--- src/rtl/decode_stage.sv ---
`default_nettype none
// ============================================================================
// Module   : decode_stage
// Function : registered MIPS-32 instruction decoder with an output + skid buffer
// Revision : 1.0  initial release
// ============================================================================
module decode_stage #(
    parameter int XLEN  = 32,
    parameter int CNT_W = 16
) (
    input  logic             clk,
    input  logic             reset_n,
    input  logic             flush,
    input  logic             in_valid,
    output logic             in_ready,
    input  logic [31:0]      Instruction,
    output logic             out_valid,
    input  logic             out_ready,
    output logic [5:0]       OpCode,
    output logic [4:0]       Rs,
    output logic [4:0]       Rt,
    output logic [4:0]       Rd,
    output logic [4:0]       shamt,
    output logic [5:0]       funct,
    output logic [XLEN-1:0]  immediate,
    output logic [25:0]      target,
    output logic [1:0]       iclass,
    output logic             illegal,
    output logic [CNT_W-1:0] decode_count
);

    localparam logic [1:0] C_CLS_R   = 2'b00;
    localparam logic [1:0] C_CLS_I   = 2'b01;
    localparam logic [1:0] C_CLS_J   = 2'b10;
    localparam logic [1:0] C_CLS_ILL = 2'b11;

    if (XLEN < 16) begin : g_xlen_check
        $error("decode_stage: XLEN must be at least 16");
    end

    typedef struct packed {
        logic [5:0]      opcode;
        logic [4:0]      rs;
        logic [4:0]      rt;
        logic [4:0]      rd;
        logic [4:0]      shamt;
        logic [5:0]      funct;
        logic [XLEN-1:0] imm;
        logic [25:0]     target;
        logic [1:0]      iclass;
    } dec_t;

    logic [5:0]       w_op;
    logic [1:0]       w_cls;
    dec_t             w_dec;
    logic             w_acc;
    logic             w_cons;

    dec_t             out_q,        out_d;
    dec_t             skid_q,       skid_d;
    logic             out_valid_q,  out_valid_d;
    logic             skid_valid_q, skid_valid_d;
    logic             in_ready_q,   in_ready_d;
    logic [CNT_W-1:0] count_q,      count_d;

    assign w_op = Instruction[31:26];

    always_comb begin
        w_cls = C_CLS_ILL;
        case (w_op)
            6'd0:                           w_cls = C_CLS_R;
            6'd2, 6'd3:                     w_cls = C_CLS_J;
            6'd4, 6'd5, 6'd8, 6'd9, 6'd10, 6'd11, 6'd12, 6'd13, 6'd14, 6'd15,
            6'd32, 6'd35, 6'd40, 6'd43:     w_cls = C_CLS_I;
            default:                        w_cls = C_CLS_ILL;
        endcase
    end

    // Fields that do not belong to the class are forced to zero before storage.
    always_comb begin
        w_dec        = '0;
        w_dec.opcode = w_op;
        w_dec.iclass = w_cls;
        case (w_cls)
            C_CLS_R: begin
                w_dec.rs    = Instruction[25:21];
                w_dec.rt    = Instruction[20:16];
                w_dec.rd    = Instruction[15:11];
                w_dec.shamt = Instruction[10:6];
                w_dec.funct = Instruction[5:0];
            end
            C_CLS_I: begin
                w_dec.rs = Instruction[25:21];
                w_dec.rt = Instruction[20:16];
                if (w_op == 6'd12 || w_op == 6'd13 || w_op == 6'd14) begin
                    w_dec.imm = XLEN'(Instruction[15:0]);
                end else begin
                    w_dec.imm = XLEN'($signed(Instruction[15:0]));
                end
            end
            C_CLS_J: begin
                w_dec.target = Instruction[25:0];
            end
            default: begin
                w_dec.opcode = w_op;
            end
        endcase
    end

    assign w_acc  = in_valid & in_ready_q & ~flush;
    assign w_cons = out_valid_q & out_ready;

    always_comb begin
        out_d        = out_q;
        out_valid_d  = out_valid_q;
        skid_d       = skid_q;
        skid_valid_d = skid_valid_q;
        if (flush) begin
            out_valid_d  = 1'b0;
            skid_valid_d = 1'b0;
        end else if (skid_valid_q) begin
            // in_ready is low whenever the skid is occupied, so only draining can happen.
            if (w_cons) begin
                out_d        = skid_q;
                skid_valid_d = 1'b0;
            end
        end else if (w_acc) begin
            if (!out_valid_q || w_cons) begin
                out_d       = w_dec;
                out_valid_d = 1'b1;
            end else begin
                skid_d       = w_dec;
                skid_valid_d = 1'b1;
            end
        end else if (w_cons) begin
            out_valid_d = 1'b0;
        end
    end

    assign in_ready_d = ~skid_valid_d;
    assign count_d    = count_q + CNT_W'(w_cons);

    always_ff @(posedge clk or negedge reset_n) begin
        if (!reset_n) begin
            out_q        <= '0;
            skid_q       <= '0;
            out_valid_q  <= 1'b0;
            skid_valid_q <= 1'b0;
            in_ready_q   <= 1'b1;
            count_q      <= '0;
        end else begin
            out_q        <= out_d;
            skid_q       <= skid_d;
            out_valid_q  <= out_valid_d;
            skid_valid_q <= skid_valid_d;
            in_ready_q   <= in_ready_d;
            count_q      <= count_d;
        end
    end

    assign in_ready     = in_ready_q & ~flush;
    assign out_valid    = out_valid_q;
    assign OpCode       = out_q.opcode;
    assign Rs           = out_q.rs;
    assign Rt           = out_q.rt;
    assign Rd           = out_q.rd;
    assign shamt        = out_q.shamt;
    assign funct        = out_q.funct;
    assign immediate    = out_q.imm;
    assign target       = out_q.target;
    assign iclass       = out_q.iclass;
    assign illegal      = (out_q.iclass == C_CLS_ILL);
    assign decode_count = count_q;

endmodule
`default_nettype wire

--- config.mk ---
export PLATFORM = ihp-sg13g2
export DESIGN_NAME = decode_stage
export DESIGN_NICKNAME = d
export VERILOG_FILES = /design/src/rtl/decode_stage.sv
export SDC_FILE = /design/constraint.sdc
export NUM_CORES = 1
export LEC_CHECK = 0
export BUFFER_PORTS_ARGS = -buffer_cell sg13g2_buf_2
export CAP_MARGIN = 20
export CORE_ASPECT_RATIO = 1.2
export CORE_UTILIZATION = 50
export DETAILED_ROUTE_END_ITERATION = 16
export HOLD_SLACK_MARGIN = 0.08
export PLACE_DENSITY_LB_ADDON = 0.08
export REMOVE_ABC_BUFFERS = 1
export SLEW_MARGIN = 15
export SYNTH_ARGS = -nofsm -noshare
export SYNTH_HDL_FRONTEND = slang
export SYNTH_SLANG_ARGS = --single-unit
--- constraint.sdc ---
create_clock -name clk -period 1.2 [get_ports clk]
set_clock_uncertainty 0.1 [all_clocks]
set_input_delay 0.12 -clock clk [delete_from_list [all_inputs] [get_ports clk]]
set_output_delay 0.12 -clock clk [all_outputs]
set_load 0.1 [all_outputs]
--- ihp-sg13g2_excerpts/config.mk ---
# From ihp-sg13g2/config.mk (excerpt)
# A value set with ?= is a default, which the design's own settings replace.
export DONT_USE_CELLS += \
sg13g2_lgcp_1 \
sg13g2_sighold \
sg13g2_slgcp_1 \
sg13g2_dfrbp_2
export IO_PLACER_V ?= Metal2
export IO_PLACER_H ?= Metal3
export CORE_MARGIN ?= 17.5
export PLACE_DENSITY ?= 0.65
export MIN_ROUTING_LAYER    ?= Metal2
export MAX_ROUTING_LAYER    ?= Metal5
--- ihp-sg13g2_excerpts/tech.lef ---
# From ihp-sg13g2/lef/sg13g2_tech.lef (excerpt)
LAYER Metal2
  TYPE ROUTING ;
  DIRECTION VERTICAL ;
  PITCH 0.48 ;
  WIDTH 0.20 ;
END Metal2
LAYER Metal3
  TYPE ROUTING ;
  DIRECTION HORIZONTAL ;
  PITCH 0.42 ;
  WIDTH 0.20 ;
END Metal3
LAYER Metal4
  TYPE ROUTING ;
  DIRECTION VERTICAL ;
  PITCH 0.48 ;
  WIDTH 0.20 ;
END Metal4
LAYER Metal5
  TYPE ROUTING ;
  DIRECTION HORIZONTAL ;
  PITCH 0.42 ;
  WIDTH 0.20 ;
END Metal5
# From ihp-sg13g2/lef/sg13g2_stdcell.lef (excerpt)
SITE CoreSite
  CLASS CORE ;
  SIZE 0.48 BY 3.78 ;
END CoreSite
--- ihp-sg13g2_excerpts/setRC.tcl ---
# From ihp-sg13g2/setRC.tcl (excerpt)
# kohm/um and pF/um, for estimates until the routed wires are extracted.
set_layer_rc -layer Metal2 -resistance 2.53519E-03 -capacitance 1.69121E-04
set_layer_rc -layer Metal3 -resistance 1.54329E-03 -capacitance 1.82832E-04
set_layer_rc -layer Metal4 -resistance 6.31424E-04 -capacitance 1.66454E-04
set_layer_rc -layer Metal5 -resistance 6.84051E-04 -capacitance 8.57431E-05
set_wire_rc -signal -resistance 2.07259E-03 -capacitance 1.73072E-04
set_wire_rc -clock -resistance 2.48603E-03 -capacitance 1.44812E-04
--- ihp-sg13g2_excerpts/cells.lib ---
/* Excerpt of the cell library that the flow read, with its values unchanged. It holds, for a
   selection of cell families, the type with the most instances after synthesis (run 1). Some cells
   of the worst setup path after synthesis (run 1) are included. Some of that path's arcs have their
   delay table, with only the index points near the path's slews and loads. Where several tables fit
   an arc's edges, the slowest sets its delay; tables that set no delay on this path are left out.
   Everything else is left out. */
/* ihp-sg13g2/lib/sg13g2_stdcell_typ_1p20V_25C.lib */
library (sg13g2_stdcell_typ_1p20V_25C) {
  delay_model : table_lookup;
  capacitive_load_unit (1,pf);
  leakage_power_unit : "1pW";
  time_unit : "1ns";
  voltage_unit : "1V";
  nom_temperature : 25;
  nom_voltage : 1.2;
  operating_conditions (sg13g2_stdcell_typ_1p20V_25C) {
    process : 1;
    temperature : 25;
    voltage : 1.2;
  }
  lu_table_template (TIMING_DELAY_7x7ds1) {
    variable_1 : input_net_transition;
    variable_2 : total_output_net_capacitance;
  }
  cell (sg13g2_a22oi_1) {
    area : 10.8486;
    cell_leakage_power : 138.865;
    pin (Y) {
      direction : "output";
      function : "!((A1*A2)+(B1*B2))";
      max_capacitance : 0.3;
    }
    pin (A1) {
      direction : "input";
      capacitance : 0.00310361;
      rise_capacitance : 0.00308057;
      fall_capacitance : 0.00312665;
    }
    pin (A2) {
      direction : "input";
      capacitance : 0.00309569;
      rise_capacitance : 0.00314706;
      fall_capacitance : 0.00304433;
    }
    pin (B1) {
      direction : "input";
      capacitance : 0.00303787;
      rise_capacitance : 0.00317505;
      fall_capacitance : 0.0029007;
    }
    pin (B2) {
      direction : "input";
      capacitance : 0.00301539;
      rise_capacitance : 0.00307879;
      fall_capacitance : 0.002952;
    }
  }
  cell (sg13g2_and4_1) {
    area : 14.5152;
    pin (X) {
      direction : "output";
      function : "(A*B*C*D)";
      max_capacitance : 0.3;
      timing () {
        related_pin : "A";
        timing_sense : positive_unate;
        timing_type : combinational;
        cell_rise (TIMING_DELAY_7x7ds1) {
          index_1 ("0.0186, 0.0966");
          index_2 ("0.001, 0.0234, 0.039");
          values ( \
            "0.113783, 0.19665, 0.242218", \
            "0.14386, 0.227413, 0.2729" \
          );
        }
      }
    }
    pin (A) {
      direction : "input";
      capacitance : 0.00236977;
      rise_capacitance : 0.0023564;
      fall_capacitance : 0.00238314;
    }
    pin (B) {
      direction : "input";
      capacitance : 0.00249579;
      rise_capacitance : 0.00253026;
      fall_capacitance : 0.00246131;
    }
    pin (C) {
      direction : "input";
      capacitance : 0.00249119;
      rise_capacitance : 0.00253497;
      fall_capacitance : 0.00244741;
    }
    pin (D) {
      direction : "input";
      capacitance : 0.00249915;
      rise_capacitance : 0.00255237;
      fall_capacitance : 0.00244592;
    }
  }
  cell (sg13g2_buf_16) {
    area : 45.36;
    pin (X) {
      direction : "output";
      function : "A";
      max_capacitance : 4.8;
      timing () {
        related_pin : "A";
        timing_sense : positive_unate;
        timing_type : combinational;
        cell_rise (TIMING_DELAY_7x7ds1) {
          index_1 ("0.174, 0.3294, 0.6408, 1.263");
          index_2 ("0.001, 0.3744, 0.624");
          values ( \
            "0.118026, 0.195208, 0.238981", \
            "0.153532, 0.234971, 0.278392", \
            "0.20233, 0.294003, 0.336776", \
            "0.267844, 0.375442, 0.419163" \
          );
        }
      }
    }
    pin (A) {
      direction : "input";
      capacitance : 0.0170499;
      rise_capacitance : 0.0173358;
      fall_capacitance : 0.016764;
    }
  }
  cell (sg13g2_dfrbpq_1) {
    area : 48.9888;
    cell_leakage_power : 510.516;
    pin (Q) {
      direction : "output";
      function : "IQ";
      max_capacitance : 0.3;
      timing () {
        related_pin : "CLK";
        timing_sense : non_unate;
        timing_type : rising_edge;
        cell_rise (TIMING_DELAY_7x7ds1) {
          index_1 ("0.0186, 0.0966");
          index_2 ("0.0648, 0.108, 0.18, 0.3");
          values ( \
            "0.336742, 0.456284, 0.655461, 0.98727", \
            "0.374646, 0.494267, 0.693571, 1.02603" \
          );
        }
      }
    }
    pin (CLK) {
      direction : "input";
      capacitance : 0.00276968;
      rise_capacitance : 0.00296935;
      fall_capacitance : 0.00253673;
    }
    pin (D) {
      direction : "input";
      capacitance : 0.00141962;
      rise_capacitance : 0.00140953;
      fall_capacitance : 0.00142972;
    }
    pin (RESET_B) {
      direction : "input";
      capacitance : 0.00508666;
      rise_capacitance : 0.00509659;
      fall_capacitance : 0.00507838;
    }
    ff (IQ,IQN) {
      clear : "RESET_B'";
      clocked_on : "CLK";
      next_state : "D";
    }
  }
  cell (sg13g2_inv_1) {
    area : 5.4432;
    cell_leakage_power : 63.0032;
    pin (Y) {
      direction : "output";
      function : "!(A)";
      max_capacitance : 0.3;
    }
    pin (A) {
      direction : "input";
      capacitance : 0.00286745;
      rise_capacitance : 0.0029192;
      fall_capacitance : 0.00281571;
    }
  }
  cell (sg13g2_nand2_1) {
    area : 7.2576;
    cell_leakage_power : 81.2456;
    pin (Y) {
      direction : "output";
      function : "!(A*B)";
      max_capacitance : 0.3;
    }
    pin (A) {
      direction : "input";
      capacitance : 0.00288593;
      rise_capacitance : 0.00292764;
      fall_capacitance : 0.00284422;
    }
    pin (B) {
      direction : "input";
      capacitance : 0.00297812;
      rise_capacitance : 0.00309603;
      fall_capacitance : 0.0028602;
    }
  }
  cell (sg13g2_nand4_1) {
    area : 10.8864;
    pin (Y) {
      direction : "output";
      function : "!(A*B*C*D)";
      max_capacitance : 0.3;
      timing () {
        related_pin : "D";
        timing_sense : negative_unate;
        timing_type : combinational;
        cell_fall (TIMING_DELAY_7x7ds1) {
          index_1 ("0.0186, 0.0966, 0.174");
          index_2 ("0.001, 0.0234");
          values ( \
            "0.0829563, 0.26089", \
            "0.108794, 0.289985", \
            "0.1265, 0.313436" \
          );
        }
      }
    }
    pin (A) {
      direction : "input";
      capacitance : 0.00287103;
      rise_capacitance : 0.00290247;
      fall_capacitance : 0.00283958;
    }
    pin (B) {
      direction : "input";
      capacitance : 0.00301034;
      rise_capacitance : 0.00310698;
      fall_capacitance : 0.00291369;
    }
    pin (C) {
      direction : "input";
      capacitance : 0.00302907;
      rise_capacitance : 0.00313842;
      fall_capacitance : 0.00291972;
    }
    pin (D) {
      direction : "input";
      capacitance : 0.00299934;
      rise_capacitance : 0.00312127;
      fall_capacitance : 0.00287742;
    }
  }
  cell (sg13g2_nor2_2) {
    area : 10.8864;
    pin (Y) {
      direction : "output";
      function : "!(A+B)";
      max_capacitance : 0.3;
      timing () {
        related_pin : "A";
        timing_sense : negative_unate;
        timing_type : combinational;
        cell_rise (TIMING_DELAY_7x7ds1) {
          index_1 ("0.0966, 0.174, 0.3294");
          index_2 ("0.001, 0.0234");
          values ( \
            "0.0627281, 0.136898", \
            "0.0745904, 0.16073", \
            "0.0886413, 0.198483" \
          );
        }
      }
    }
    pin (A) {
      direction : "input";
      capacitance : 0.00580332;
      rise_capacitance : 0.0057576;
      fall_capacitance : 0.00584904;
    }
    pin (B) {
      direction : "input";
      capacitance : 0.00560432;
      rise_capacitance : 0.00575112;
      fall_capacitance : 0.00545751;
    }
  }
  cell (sg13g2_o21ai_1) {
    area : 9.072;
    cell_leakage_power : 126.64;
    pin (Y) {
      direction : "output";
      function : "!((A1+A2)*B1)";
      max_capacitance : 0.3;
    }
    pin (A1) {
      direction : "input";
      capacitance : 0.00337155;
      rise_capacitance : 0.00346418;
      fall_capacitance : 0.00327892;
    }
    pin (A2) {
      direction : "input";
      capacitance : 0.0033406;
      rise_capacitance : 0.00352754;
      fall_capacitance : 0.00315366;
    }
    pin (B1) {
      direction : "input";
      capacitance : 0.00320963;
      rise_capacitance : 0.00329962;
      fall_capacitance : 0.00311964;
    }
  }
  cell (sg13g2_xnor2_1) {
    area : 14.5152;
    pin (Y) {
      direction : "output";
      function : "!(A^B)";
      max_capacitance : 0.3;
      timing () {
        related_pin : "B";
        timing_sense : positive_unate;
        timing_type : combinational;
        when : "A";
        cell_fall (TIMING_DELAY_7x7ds1) {
          index_1 ("0.0966, 0.174, 0.3294");
          index_2 ("0.001, 0.0234, 0.039");
          values ( \
            "0.103958, 0.197621, 0.261463", \
            "0.124748, 0.219568, 0.283388", \
            "0.154555, 0.252014, 0.315671" \
          );
        }
      }
    }
    pin (A) {
      direction : "input";
      capacitance : 0.00562179;
      rise_capacitance : 0.00565498;
      fall_capacitance : 0.0055886;
    }
    pin (B) {
      direction : "input";
      capacitance : 0.00508831;
      rise_capacitance : 0.00510961;
      fall_capacitance : 0.00506701;
    }
  }
}
== Word-level counts from Yosys, hierarchy flattened ==
Memory sizes are Yosys's and may differ from the RTL's.
Cells that the tools add are included.
Word-level totals
  input bits: 37
  memories kept: 1
  ROM bits: 128
  output and inout bits: 111
  word-level logic and storage cells: 72
  flip-flop bits (word level): 203
Operators by class
  $add $sub $neg: 1
  reduce and logical (&&, ||, !) cells: 12
  bitwise logic cells: 8
  eq/ne operators: 9
  multiplexer cells: 19
Memories
  (name not given): words 64, bits a word 2, rd ports 1, clocked after Yosys merged registers in 0, wr ports 0, RTL line 70  | case (w_op)
Operator list (number)
  two-way mux 92 bit: 4
  two-way mux 32 bit: 2
  two-way mux 26 bit: 1
  equality test 6 x 4 -> 1 bit, second input constant: 3
  adder 16 x 1 -> 16 bit: 1
  two-way mux 16 bit: 1
  two-way mux 1 bit: 10
  two-way mux 10 bit: 1
  AND reduction 4 bit: 2
  AND 1 bit: 4
  equality test 2 bit, second input constant: 2
  != test 2 bit, second input constant: 2
  inverter 1 bit: 4
  nonzero test 2 bit: 2
  logical OR 1 bit: 3
  != test 3 x 2 -> 1 bit, second input constant: 1
  AND reduction 3 bit: 1
  nonzero test 3 bit: 1
  equality test 2 x 1 -> 1 bit, second input constant: 1
  logical NOT 2 bit: 1
  OR reduction 2 bit: 1
  logical NOT 1 bit: 1

== Logic depth before layout (Yosys ltp) ==
Gate-level depths: netlist (run 1).
  word-level depth: 8
  mapped depth: 9
  mapped depth without buffers: 5

== Worst setup path after synthesis (run 1) ==
Ideal clock, no wire load.
  path type: register to register
  from: reg out_valid_q, in the netlist out_valid
  to: reg count_q[12], in the netlist decode_count[12]
  data arrival time: 1.516 ns
  required time: 0.962 ns
  setup slack: -0.553 ns
  period minus slack after synthesis: 1.753 ns
  library setup time: 0.138 ns
  buffers on the path: 2
  stages on the path, launching flop included: 8
  cell sequence: dfrbpq_1 > buf_16 > and4_1 > buf_8 > nand4_1 > nor2_2 > nand4_1 > xnor2_1
Between the ends
  word-level cells in the longest chain between the ends: 2
RTL lines
  from (decl): RTL line 61  | logic out_valid_q, out_valid_d;
  from (signal assigned): RTL line 154  | out_valid_q <= out_valid_d;
  AND 1 bit: RTL line 111  | assign w_cons = out_valid_q & out_ready;
  adder 16 x 1 -> 16 bit: RTL line 141  | assign count_d = count_q + CNT_W'(w_cons);
  net count_d[12]: RTL line 64  | logic [CNT_W-1:0] count_q, count_d;
  to (signal assigned): RTL line 157  | count_q <= count_d;
  to (decl): RTL line 64
The timed path passes the listed nets, and every way through them passes these cells.
A chain may end at the register's enable or synchronous reset.

== Worst setup path in the final report (run 1) ==
  from: reg out_valid_q, in the netlist out_valid
  to: reg out_q (netlist bit funct[3])
Between the ends
  word-level cells in the longest chain between the ends: 4
  elaborated cells on any way between the ends: 6
  classes of those cells: eq/ne (1); bitwise (1); reduce/logical (4)
RTL lines
  AND 1 bit or logical NOT 1 bit (tied branches): RTL line 111, 128
  logical OR 1 bit: RTL line 128  | if (!out_valid_q || w_cons) begin
  nonzero test 2 bit (no source line)
  AND reduction 4 bit (no source line) *
  to (signal assigned): RTL line 152  | out_q <= out_d;
  to (decl): RTL line 59  | dec_t out_q, out_d;
Every way passes the cells marked *; elsewhere a longest branch is shown, timed or not.

== Use of the excerpt's cells after synthesis (run 1) ==
Instances and area
  dfrbpq_1: number 173, area 8475.1 um^2
  o21ai_1: number 126, area 1143.1 um^2
  nand2_1: number 85, area 616.9 um^2
  inv_1: number 75, area 408.2 um^2
  a22oi_1: number 69, area 748.6 um^2
  xnor2_1: number 13, area 188.7 um^2
  nand4_1: number 6, area 65.3 um^2
  nor2_2: number 2, area 21.8 um^2
  buf_16: number 1, area 45.4 um^2
  and4_1: number 1, area 14.5 um^2
  other types (16): number 278, area 2534.7 um^2
  total: number 829, area 14262.2 um^2

== Worst setup path after synthesis (run 1), arc by arc ==
Ideal clock, no wire load.
Launch
  path type: register to register
  launch clock arrival: 0.0000 ns
Arc by arc
  dfrbpq_1: pins CLK to Q, transitions rise to rise, slew at the input 0.0000 ns, output load 0.1173 pF, arc delay 0.4730 ns
  buf_16: pins A to X, transitions rise to rise, slew at the input 0.4798 ns, output load 0.0262 pF, arc delay 0.1829 ns
  and4_1: pins A to X, transitions rise to rise, slew at the input 0.0412 ns, output load 0.0087 pF, arc delay 0.1511 ns
  buf_8: pins A to X, transitions rise to rise, slew at the input 0.0676 ns, output load 0.0145 pF, arc delay 0.0850 ns
  nand4_1: pins D to Y, transitions rise to fall, slew at the input 0.0232 ns, output load 0.0167 pF, arc delay 0.2096 ns
  nor2_2: pins A to Y, transitions fall to rise, slew at the input 0.2799 ns, output load 0.0145 pF, arc delay 0.1460 ns
  nand4_1: pins D to Y, transitions rise to fall, slew at the input 0.1107 ns, output load 0.0051 pF, arc delay 0.1451 ns
  xnor2_1: pins B to Y, transitions fall to fall, slew at the input 0.1602 ns, output load 0.0014 pF, arc delay 0.1228 ns
At the end point
  data arrival time: 1.5156 ns
  required time: 0.9624 ns
  setup slack: -0.5532 ns

==> out/qor.csv, run 1 <==
stage,metric,value,unit
logic_synthesis,"FF+latch count, synth",173,
place,post-place setup slack,-0.0472,ns
power_and_ir_drop,Peak VDD IR,0.0250,V
timing,RSZ-0062 raised after global routing,true,
global_route,first-pass GRT wire length,49.2,mm
global_route,vias in the first global route,7271,
power_and_ir_drop,overall power,20.6,mW
power_and_ir_drop,Leak Pwr,664,nW
critical_path,Worst Setup End Kind,flop,
final_layout,Syn-to-layout area delta,44.4,%
floorplanning,Top Ports,148,
logic_synthesis,register area share after synthesis,59.4,%
global_route,initial antenna violation count,0,
global_route,overall global routing resource usage,10.1,%
drt,Metal4 wire len,1.03,mm
drt,drt initial violations,525,
critical_path,largest fanout on the critical path,7,
logic_synthesis,Syn Inst Count,829,
timing,Final Hold Viols,0,
drt,Detailed Routing Iterations Pass 1,5,
logic_synthesis,Mapped Area,0.0143,mm2
critical_path,Worst Path Arrival,1.39,ns
timing,worst setup slack after layout,-0.0519,ns
final_layout,share of layout cells above drive strength 1,29.4,%
critical_path,crit-path cells,buf_8 -> o21ai_1 -> nand3_1 -> buf_4 -> buf_16 -> buf_16 -> buf_1 -> o21ai_1,
drt,WL Metal3,13.2,mm
global_route,GR Util Metal2,26.7,%
clocking,CTS tree,done,
timing,crit path time final,1.25,ns
timing,maximum clock frequency,0.799,GHz
clocking,CTS H-tree lvls,5,
timing,Final TNS setup,-0.432,ns
critical_path,CP max-delay cell,dfrbpq_2,
global_route,largest net degree at the start of global routing,17,
timing,Final setup viols,44,
critical_path,Worst Path Buf+Inv,5,
critical_path,worst setup path class,reg -> reg,
logic_synthesis,syn avg cell area,17.2,um2
global_route,GR peak layer,Metal2,
clocking,root buf cell,buf_8,
power_and_ir_drop,PwrDens,1000,mW/mm2
logic_synthesis,Ys Warns,1,
clocking,clock latency on the worst-skew pair,0.38,ns
timing,Tcrit/Tclk final,104,%
clocking,total CTS buffers,49,
timing,Slew @ Worst Pin,0.259,ns
drt,wire length on Metal2,18.5,mm
floorplanning,num rows,48,
floorplanning,Die Y,220,um
place,DPL Wire Length,23.1,mm
run_status,violated checks,"fanout limit, setup timing",
drt,DR vias,7182,
critical_path,max incr delay on CP,0.20,ns
drt,Vias/cell,6.03,
drt,post-route antenna net violation count,0,
drt,routed len/inst,27.5,um
logic_synthesis,synth unique cells,26,
global_route,gr ovfl total,0,
drt,# DRC,0,
critical_path,WP data required,1.34,ns
global_route,GR Util Metal3,15.0,%
timing,Slew HR,89.7,%
clocking,"Reg clk slew, reported paths",0.03,ns
timing,max-fanout violation count,1,
run_status,status,"finished, violations left",
clocking,clock sinks,173,
final_layout,post-layout util,73.9,%
place,# port buffers,147,
floorplanning,initial core utilization,51.2,%
critical_path,Startpoint Class,flop,
critical_path,CP top delay family,buffers and inverters,
global_route,Metal4 usage,0.184,%
flow_run,maxcap violations,0,
clocking,CTS Buffer Depth,3,
timing,fin. max-slew vios,0,
floorplanning,Well Taps,0,
floorplanning,Die Area,0.0416,mm2
place,GPL Wtd Cong,0.513,
final_layout,Filler cells,1162,
floorplanning,Core ar.,0.0279,mm2
floorplanning,Die X,189,um
final_layout,Nets,1218,
final_layout,# diodes,0,
min_path,Hold/Removal Path Class,in -> reg,
drt,drt total wl,32.8,mm
## power by group
group | switching (mW) | internal [mW]
sequential | 0.469 | 9.40
clock | 1.91 | 3.99
combinational | 3.37 | 1.47
total | 5.75 | 14.9
## sequential cells by signal (all words and copies together), names as in the netlist
| register | flops |
|---|---|
| skid_q | 77 |
| target | 26 |
| immediate | 17 |
| decode_count | 16 |
| OpCode | 6 |
| funct | 6 |
| Rd | 5 |
| Rs | 5 |
| Rt | 5 |
| shamt | 5 |
| iclass | 2 |
| in_ready_q | 1 |
| out_valid | 1 |
| skid_valid_q | 1 |
## logic make-up after synthesis
| group | synth area share, % |
|---|---|
| xor+xnor | 1.73 |
| simple gates | 14.4 |
| compound gates | 15.8 |
| buf+inv | 8.08 |
| mux | 0.636 |
| flops | 59.4 |
## worst paths after layout
path                                   end       startpoint  cells after the start  slack, ns
worst min register to register  target[20]       target[20]                      2       0.18
max in group asynchronous       skid_q[88]          reset_n                      5       0.17
worst max register to register    funct[3]        out_valid                      8      -0.05
min in group asynchronous        OpCode[4]          reset_n                      3       0.41
worst max-delay path              funct[3]        out_valid                      8      -0.05
worst min-delay path             target[2]  Instruction[31]                      7       0.14
## cells in the final DEF, fill, tap and decap left out, drive strengths merged
cell type / count
a221oi: 1
and3: 3
nor2b: 26
dfrbpq: 173
a21oi: 38
and2: 7
dlygate4sd3: 36
dlygate4sd2: 1
o21ai: 126
nor3: 1
nand4: 6
and4: 1
mux2: 5
buf: 400
nand2: 85
nor2: 26
inv: 88
nand3: 67
or2: 1
xnor2: 13
nand2b: 2
xor2: 4
a22oi: 69
nand3b: 13
## repair_timing
item	CTS	global route
gates resized for setup	31	122
hold buffers	37	0
cloned	0	0
setup buffers	1	11
pin swaps	6	69
setup endpoints to repair	86	165
hold endpoints to repair	165	0
## cell usage after synthesis
library cell  count  area share, %
and3_1            3           0.27
dfrbpq_1        173             59
buf_2            32            2.0
and4_1            1           0.10
nand2b_1          2           0.13
buf_8             1           0.17
a221oi_1          1           0.10
and2_1            7           0.45
nor2_1           24            1.2
nor3_2            1           0.11
nand2_1          85            4.3
buf_16            1           0.32
nor2_2            2           0.15
a22oi_1          69            5.2
xnor2_1          13            1.3
xor2_1            4           0.41
nand4_1           6           0.46
nand3b_1         13            1.2
nand3_1          67            4.3
nor2b_1          26            1.7
o21ai_1         126            8.0
or2_1             1          0.064
inv_1            75            2.9
mux2_1            5           0.64
a21oi_1          38            2.4
buf_1            53            2.7
## layer usage
layer	up-vias	share of wire, %
Metal1	3669	-
Metal2	3344	56
Metal3	165	40
Metal4	4	3.1
Metal5	-	0.089
## final cells by class
cell class / instances / area [um2] / share of cell area (%)
clock buffer: 49 / 1500 / 7.30
multi-input combinational: 494 / 4790 / 23.2
timing repair buffer: 388 / 5350 / 26.0
clock inverter: 13 / 70.8 / 0.343
sequential: 173 / 8480 / 41.1
inverter: 75 / 408 / 1.98
## per-stage QoR
stage	hold WS, ns	std cells	instance area, um2
2_1_floorplan	0.0759	742	13500
3_3_place_gp	0.169	1081	17200
3_5_place_dp	0.175	1082	17200
4_1_cts	0.131	1182	19500
5_1_grt	0.150	1192	20600
6_report	0.145	1192	20600
## tightest hold or removal path, delay by kind of cell
family	cells	cell delay, ns
and+or+nand+nor	3	0.17
AOI/OAI and AO/OA	2	0.14
buffers and inverters	2	0.15
Note: power is estimated with default switching activity, not from simulation.
==> inputs of run 2 (changes only) <==
--- a/config.mk
+++ b/config.mk
@@ -5,6 +5,7 @@
 export SDC_FILE = /design/constraint.sdc
 export NUM_CORES = 1
 export LEC_CHECK = 0
+export ABC_AREA = 1
 export BUFFER_PORTS_ARGS = -buffer_cell sg13g2_buf_2
 export CAP_MARGIN = 20
 export CORE_ASPECT_RATIO = 1.2
@@ -13,7 +14,7 @@
 export HOLD_SLACK_MARGIN = 0.08
 export PLACE_DENSITY_LB_ADDON = 0.08
 export REMOVE_ABC_BUFFERS = 1
-export SLEW_MARGIN = 15
+export SLEW_MARGIN = 40
 export SYNTH_ARGS = -nofsm -noshare
 export SYNTH_HDL_FRONTEND = slang
 export SYNTH_SLANG_ARGS = --single-unit
==> run 2 against run 1 <==
Compared with the run above: the flow still finishes with violations (fanout limit, setup timing); clock power about the same; flip-flop and latch count unchanged; synthesized cell count up 4.0%; largest cell class unchanged; highest routed layer unchanged.
==> out/qor.csv, run 2 <==
stage,metric,value,unit,change
floorplanning,Core ar.,0.0279,mm2,unchanged
critical_path,largest fanout on the critical path,2,,-5
critical_path,Worst Path Arrival,1.75,ns,+0.36 ns
logic_synthesis,Main synth FF type,dfrbpq_1,,
place,# port buffers,147,,unchanged
floorplanning,Well Taps,0,,unchanged
global_route,overall global routing resource usage,10.8,%,+0.67 points
final_layout,Nets,1345,,+10%
power_and_ir_drop,PwrDens,972,mW/mm2,-2.8%
power_and_ir_drop,Flop pwr share,47.4,%,-0.5 points
critical_path,CP max-delay cell,dfrbpq_2,,
global_route,first-pass GRT wire length,52.5,mm,+6.9%
timing,Tcrit/Tclk final,133,%,+28 points
floorplanning,Die X,189,um,-0.17%
logic_synthesis,register area share after synthesis,59.7,%,+0.25 points
drt,drt initial violations,494,,-5.9%
final_layout,# diodes,0,,unchanged
final_layout,post-layout util,80.5,%,+6.6 points
drt,WL Metal3,14.2,mm,+7.6%
timing,Final setup viols,164,,+270%
power_and_ir_drop,sw power,6.47,mW,+12%
timing,Slew @ Worst Pin,0.247,ns,-0.0116 ns
run_status,violated checks,"fanout limit, setup timing",,
clocking,CTS Buffer Depth,3,,unchanged
flow_run,maxcap violations,0,,unchanged
drt,Detailed Routing Iterations Pass 1,4,,-1
timing,fin. max-slew vios,0,,unchanged
clocking,clock latency on the worst-skew pair,0.38,ns,about the same
logic_synthesis,synth unique cells,18,,-31%
power_and_ir_drop,Leak Pwr,604,nW,-9.1%
clocking,root buf cell,buf_8,,
min_path,worst hold stages,5,,-2
timing,max-fanout violation count,1,,unchanged
timing,Slew HR,90.1,%,+0.46 points
logic_synthesis,dominant cell type by area after synthesis,dfrbpq_1,,
timing,RSZ-0062 raised after global routing,true,,
final_layout,most frequent cells in the layout,"dfrbpq_1 (172), buf_2 (171), inv_1 (169), nand3_1 (142), buf_1 (140)",,
power_and_ir_drop,power share of the combinational group,25.5,%,+2.0 points
timing,crit path time final,1.59,ns,+0.341 ns
place,GPL Wtd Cong,0.524,,+2.2%
logic_synthesis,Mapped Area,0.0142,mm2,-0.42%
power_and_ir_drop,Internal Power,15.3,mW,+3.3%
final_layout,max reg flops,77,,unchanged
place,DPL Wire Length,23.5,mm,+1.9%
power_and_ir_drop,switch share,29.7,%,+1.7 points
final_layout,Syn-to-layout area delta,58.0,%,
floorplanning,num rows,48,,unchanged
power_and_ir_drop,Peak VDD IR,0.0246,V,-1.7%
clocking,"Reg clk slew, reported paths",0.03,ns,about the same
clocking,CTS tree,done,,
global_route,gr ovfl total,0,,unchanged
power_and_ir_drop,Clock power frac,27.1,%,-1.5 points
logic_synthesis,Ys Warns,1,,unchanged
critical_path,Worst Setup End Kind,flop,,
timing,worst setup slack after layout,-0.393,ns,-0.341 ns
global_route,initial antenna violation count,0,,unchanged
floorplanning,Die Y,220,um,-0.18%
logic_synthesis,most frequent cell after synthesis,dfrbpq_1,,
drt,wire length on Metal2,20.5,mm,+11%
logic_synthesis,"FF+latch count, synth",173,,unchanged
power_and_ir_drop,overall power,21.8,mW,+5.9%
critical_path,WP data required,1.36,ns,+0.02 ns
critical_path,crit-path cells,nand3_1 -> buf_1 -> buf_1 -> buf_1 -> buf_1 -> buf_1 -> buf_1 -> buf_1 -> buf_1 -> buf_1 -> buf_1 -> buf_1 -> buf_2 -> o21ai_1 -> nor2b_1,,
drt,post-route antenna net violation count,0,,unchanged
critical_path,worst setup path class,reg -> reg,,
logic_synthesis,Synth area leaders,"dfrbpq_1 (60%), nand3_1 (9.1%), inv_1 (6.1%), o21ai_1 (5.6%), a22oi_1 (5.3%)",,
place,Placement Cell Area,0.0173,mm2,+0.90%
logic_synthesis,top cell type's share of synthesized area,59.7,%,+0.25 points
final_layout,Top reg by flops,skid_q,,
drt,# DRC,0,,unchanged
drt,DR vias,7878,,+9.7%
clocking,total CTS buffers,49,,unchanged
drt,Vias/cell,5.97,,-0.87%
drt,drt total wl,36.0,mm,+9.9%
min_path,Hold/Removal Path Class,in -> reg,,
timing,Fin Hold WS,0.00801,ns,-0.137 ns
critical_path,Startpoint Class,flop,,
clocking,clock sinks,173,,unchanged
final_layout,"most common cell after layout, fill and taps aside",dfrbpq_1,,
floorplanning,Die Area,0.0415,mm2,-0.35%
critical_path,Worst R2R Setup Slack,-0.39,ns,-0.34 ns
global_route,vias in the first global route,7773,,+6.9%
floorplanning,initial core utilization,51.0,%,-0.21 points
logic_synthesis,Syn Inst Count,862,,+4.0%
clocking,CTS H-tree lvls,5,,unchanged
critical_path,cell mode on critical path,buf_1,,
global_route,largest net degree at the start of global routing,17,,unchanged
logic_synthesis,syn avg cell area,16.5,um2,-4.2%
timing,Final Hold Viols,0,,unchanged
critical_path,max incr delay on CP,0.18,ns,-0.02 ns
logic_synthesis,Synth top cells by count,"dfrbpq_1 (173), inv_1 (159), nand3_1 (142)",,
drt,routed len/inst,27.3,um,-0.68%
floorplanning,Top Ports,148,,unchanged
drt,top sig layer,Metal5,,
final_layout,post-route cell area,0.0224,mm2,+8.9%
run_status,status,"finished, violations left",,
drt,Metal4 wire len,1.27,mm,+24%
final_layout,share of layout cells above drive strength 1,32.4,%,+2.9 points
critical_path,Worst R2R Path Depth,15,,+7
timing,maximum clock frequency,0.628,GHz,-21%
[run 2: area by class of cell]
| cell class | instances | area [um2] |
|---|---|---|
| flip-flops and latches | 173 | 8480 |
| multi-input cells | 449 | 4630 |
| clock buffers | 49 | 1500 |
| repair buffers | 476 | 6870 |
| inverters | 159 | 882 |
| fillers | 1000 | 5430 |
| clock inverters | 13 | 70.8 |
[run 2: per-layer routing]
metal / vias to the layer above / global-route usage (%)
Metal1: 3930 / -
Metal2: 3705 / 29.3
Metal3: 240 / 15.3
Metal4: 3 / 0.119
Metal5: - / 0
[run 2: worst paths after layout]
path / startpoint / end
worst min-delay path: out_ready / decode_count[3]
worst max-delay path: out_valid / decode_count[2]
worst min register to register: immediate[2] / immediate[2]
min in group asynchronous: reset_n / target[2]
max in group asynchronous: reset_n / decode_count[8]
worst max register to register: out_valid / decode_count[2]
[run 2: through the flow]
| stage | setup slack, ns | TNS (ns) | cells |
|---|---|---|---|
| 2_1_floorplan | -4.32 | -530.23 | 781 |
| 4_1_cts | -0.350 | -21.68 | 1288 |
| 6_report | -0.393 | -29.05 | 1319 |
| 3_5_place_dp | -0.373 | -25.29 | 1148 |
| 3_3_place_gp | -0.280 | -15.79 | 1147 |
| 5_1_grt | -0.529 | -42.70 | 1319 |
[run 2: timing repair]
item,in CTS,in global routing
setup endpoints to repair,171,184
endpoints found under the hold margin,166,11
hold buffers,38,3
cloned,0,0
setup buffers,43,72
pin swaps,57,80
resized for setup,102,180
[run 2: kinds of logic after synthesis]
family / after synthesis / share of synthesized area [%]
buffers and inverters: 240 / 10.2
AOI/OAI and AO/OA: 236 / 16.0
DFF: 173 / 59.7
xor gates and xnor gates: 11 / 1.12
and+or+nand+nor: 197 / 12.3
muxes: 5 / 0.639
[run 2: power groups by stage]
stage	logic [mW]	clock network [mW]	registers [mW]
2_1_floorplan	1.08	0	12.8
6_report	5.55	5.92	10.3
3_3_place_gp	4.89	0	10.3
4_1_cts	5.22	5.93	10.3
5_1_grt	5.83	6.23	10.4
3_5_place_dp	4.96	0	10.3
[run 2: worst max-delay path: cells and delay by family, from the launching register on]
kind	cells	cell delay [ns]
AO/OA/AOI/OAI	1	0.11
buffers and inverters	12	0.84
flip-flops	1	0.18
AND/OR/NAND/NOR	2	0.24
==> inputs of run 3 (changes only) <==
--- a/config.mk
+++ b/config.mk
@@ -9,9 +9,11 @@
 export BUFFER_PORTS_ARGS = -buffer_cell sg13g2_buf_2
 export CAP_MARGIN = 20
 export CORE_ASPECT_RATIO = 1.2
+export CORE_MARGIN = 30
 export CORE_UTILIZATION = 50
 export DETAILED_ROUTE_END_ITERATION = 16
 export HOLD_SLACK_MARGIN = 0.08
+export MAX_ROUTING_LAYER = Metal4
 export PLACE_DENSITY_LB_ADDON = 0.08
 export REMOVE_ABC_BUFFERS = 1
 export SLEW_MARGIN = 40
==> run 3 against run 2 <==
Compared with the run above: the run ends with hold timing, fanout limit, setup timing unresolved; sequential share of layout area up 0.20 points; hold slack worse by 0.017 ns; critical path depth down 7; register-to-register slack better by 0.07 ns; sequential power about the same; non-clock buffer count down 31; final cell count down 2.4%; total power up 0.33%; via count down 1.5%; clock power about the same; critical path type unchanged.
==> out/qor.csv, run 3 (synthesis results as in run 2) <==
stage,metric,value,unit,change
run_status,status,"finished, violations left",,
run_status,violated checks,"hold timing, fanout limit, setup timing",,
timing,Slew HR,90.6,%,+0.51 points
floorplanning,Die Area,0.0523,mm2,+26%
critical_path,WP data required,1.33,ns,-0.03 ns
final_layout,Top reg by flops,skid_q,,
critical_path,Worst R2R Path Depth,8,,-7
critical_path,Worst Path Arrival,1.65,ns,-0.10 ns
final_layout,post-route cell area,0.0223,mm2,-0.53%
place,Placement Cell Area,0.0174,mm2,+0.62%
timing,Fin Hold WS,-0.00850,ns,-0.0165 ns
power_and_ir_drop,PwrDens,981,mW/mm2,+0.86%
critical_path,worst setup path class,reg -> reg,,
timing,crit path time final,1.52,ns,-0.0709 ns
floorplanning,Die Y,245,um,+11%
timing,worst setup slack after layout,-0.322,ns,+0.0709 ns
critical_path,crit-path cells,nand3_1 -> nor3_2 -> nand4_1 -> nor3_2 -> nand4_1 -> nor3_2 -> buf_2 -> xor2_1,,
final_layout,Finished Layout Cells,1288,,-2.4%
critical_path,max incr delay on CP,0.18,ns,about the same
global_route,gr ovfl total,0,,unchanged
power_and_ir_drop,Flop pwr share,47.2,%,-0.2 points
flow_run,maxcap violations,0,,unchanged
timing,RSZ-0062 raised after global routing,true,,
global_route,largest net degree at the start of global routing,17,,unchanged
clocking,CTS Buffer Depth,3,,unchanged
drt,WL Metal3,15.3,mm,+7.4%
global_route,overall global routing resource usage,12.3,%,+1.5 points
drt,routed len/inst,28.6,um,+4.8%
drt,drt initial violations,452,,-8.5%
clocking,"Reg clk slew, reported paths",0.03,ns,about the same
drt,# DRC,0,,unchanged
power_and_ir_drop,Leak Pwr,611,nW,+1.2%
timing,Tcrit/Tclk final,127,%,-5.9 points
floorplanning,Well Taps,0,,unchanged
power_and_ir_drop,overall power,21.9,mW,+0.33%
power_and_ir_drop,power share of the combinational group,25.8,%,+0.3 points
timing,Final Hold Viols,1,,+1
clocking,total CTS buffers,49,,unchanged
drt,post-route antenna net violation count,0,,unchanged
timing,Slew @ Worst Pin,0.235,ns,-0.0128 ns
power_and_ir_drop,Clock power frac,27.0,%,about the same
clocking,clock sinks,173,,unchanged
power_and_ir_drop,switch share,29.6,%,-0.038 points
final_layout,# diodes,0,,unchanged
floorplanning,num rows,48,,unchanged
place,# placed instances,1149,,+0.087%
critical_path,CP max-delay cell,dfrbpq_1,,
timing,Final TNS setup,-8.32,ns,+20.73 ns
place,GPL Wtd Cong,0.703,,+34%
drt,DR vias,7756,,-1.5%
floorplanning,initial core utilization,51.0,%,unchanged
min_path,Hold/Removal Path Class,in -> reg,,
critical_path,Startpoint Class,flop,,
clocking,root buf cell,buf_8,,
power_and_ir_drop,sw power,6.49,mW,+0.21%
place,# port buffers,147,,unchanged
global_route,vias in the first global route,7774,,+0.013%
critical_path,Worst Setup End Kind,flop,,
place,post-place setup slack,-0.285,ns,+0.0883 ns
final_layout,"most common cell after layout, fill and taps aside",buf_2,,
power_and_ir_drop,Peak VDD IR,0.0172,V,-30%
clocking,clock latency on the worst-skew pair,0.37,ns,about the same
floorplanning,Core ar.,0.0279,mm2,unchanged
power_and_ir_drop,Internal Power,15.4,mW,+0.39%
drt,drt total wl,36.8,mm,+2.3%
timing,fin. max-slew vios,0,,unchanged
global_route,initial antenna violation count,0,,unchanged
drt,Vias/cell,6.02,,+0.82%
place,DPL Wire Length,25.3,mm,+7.4%
clocking,CTS tree,done,,
timing,max-fanout violation count,1,,unchanged
drt,wire length on Metal2,20.1,mm,-2.0%
drt,Detailed Routing Iterations Pass 1,4,,unchanged
clocking,CTS H-tree lvls,5,,unchanged
critical_path,largest fanout on the critical path,4,,+2
timing,Final setup viols,150,,-8.5%
floorplanning,Die X,214,um,+13%
critical_path,cell mode on critical path,nor3_2,,
timing,maximum clock frequency,0.657,GHz,+4.7%
min_path,worst hold stages,5,,unchanged
drt,Metal4 wire len,1.47,mm,+15%
floorplanning,Top Ports,148,,unchanged
final_layout,post-layout util,80.1,%,-0.42 points
final_layout,Syn-to-layout area delta,57.1,%,
final_layout,share of layout cells above drive strength 1,32.7,%,+0.31 points
final_layout,Nets,1314,,-2.3%
final_layout,Filler cells,1004,,+0.40%
final_layout,most frequent cells in the layout,"buf_2 (175), dfrbpq_1 (172), inv_1 (169), nand3_1 (142), buf_1 (112)",,
global_route,first-pass GRT wire length,53.9,mm,+2.7%
final_layout,max reg flops,77,,unchanged
==> run 3: cell count changes in the layout (fill, tap and decap cells not counted), moves of 2 or more <==
cell,previous run,this run
nand2_2,9,7
dlygate4sd3_1,34,36
buf_1,140,112
buf_8,111,97
buf_2,171,175
buf_4,14,11
buf_16,53,62
nand2_1,20,22
==> run 3: worst paths after layout <==
path / startpoint / end / slack (ns)
min in group asynchronous: reset_n / target[14] / 0.34
worst max register to register: decode_count[0] / decode_count[13] / -0.32
worst max-delay path: decode_count[0] / decode_count[13] / -0.32
max in group asynchronous: reset_n / skid_q[64] / 0.23
worst min register to register: decode_count[6] / decode_count[6] / 0.19
worst min-delay path: out_ready / decode_count[3] / -0.008
==> run 3: worst max-delay path, delay by kind of cell (launching register included) <==
kind | cells | cell delay [ns]
xor+xnor | 1 | 0.12
buf+inv | 1 | 0.13
simple gates | 6 | 0.84
flops | 1 | 0.18
==> run 3: repair_timing <==
| action | in CTS | in global routing |
|---|---|---|
| endpoints found under the hold margin | 170 | 9 |
| hold buffers | 38 | 2 |
| endpoints found under the setup margin | 175 | 180 |
| pin swaps | 79 | 53 |
| setup buffers | 26 | 26 |
| gates resized for setup | 169 | 89 |
==> run 3: routing by layer <==
| layer | global-route usage (%) | vias up | part of all wire, % |
|---|---|---|---|
| Metal5 | - | - | 0 |
| Metal4 | 0.279 | 0 | 4.0 |
| Metal3 | 13.2 | 230 | 42 |
| Metal2 | 23.2 | 3636 | 54 |
| Metal1 | - | 3890 | - |
==> run 3: power by group through the flow <==
| stage | Sequential (mW) | Combinational (mW) | Clock [mW] |
|---|---|---|---|
| 6_report | 10.3 | 5.65 | 5.92 |
| 5_1_grt | 10.4 | 5.93 | 6.20 |
| 4_1_cts | 10.3 | 5.47 | 5.93 |
| 3_5_place_dp | 10.3 | 5.06 | 0 |
| 3_3_place_gp | 10.3 | 4.98 | 0 |
| 2_1_floorplan | 12.8 | 1.08 | 0 |
==> run 3: final cells by class <==
cell class                      count  area [um2]  area share [%]
Sequential cell                   173        8480            38.0
Clock inverter                     13        70.8           0.317
Timing Repair Buffer              445        6760            30.3
Multi-Input combinational cell    449        4630            20.7
Inverter                          159         885            3.97
Clock buffer                       49        1500            6.74
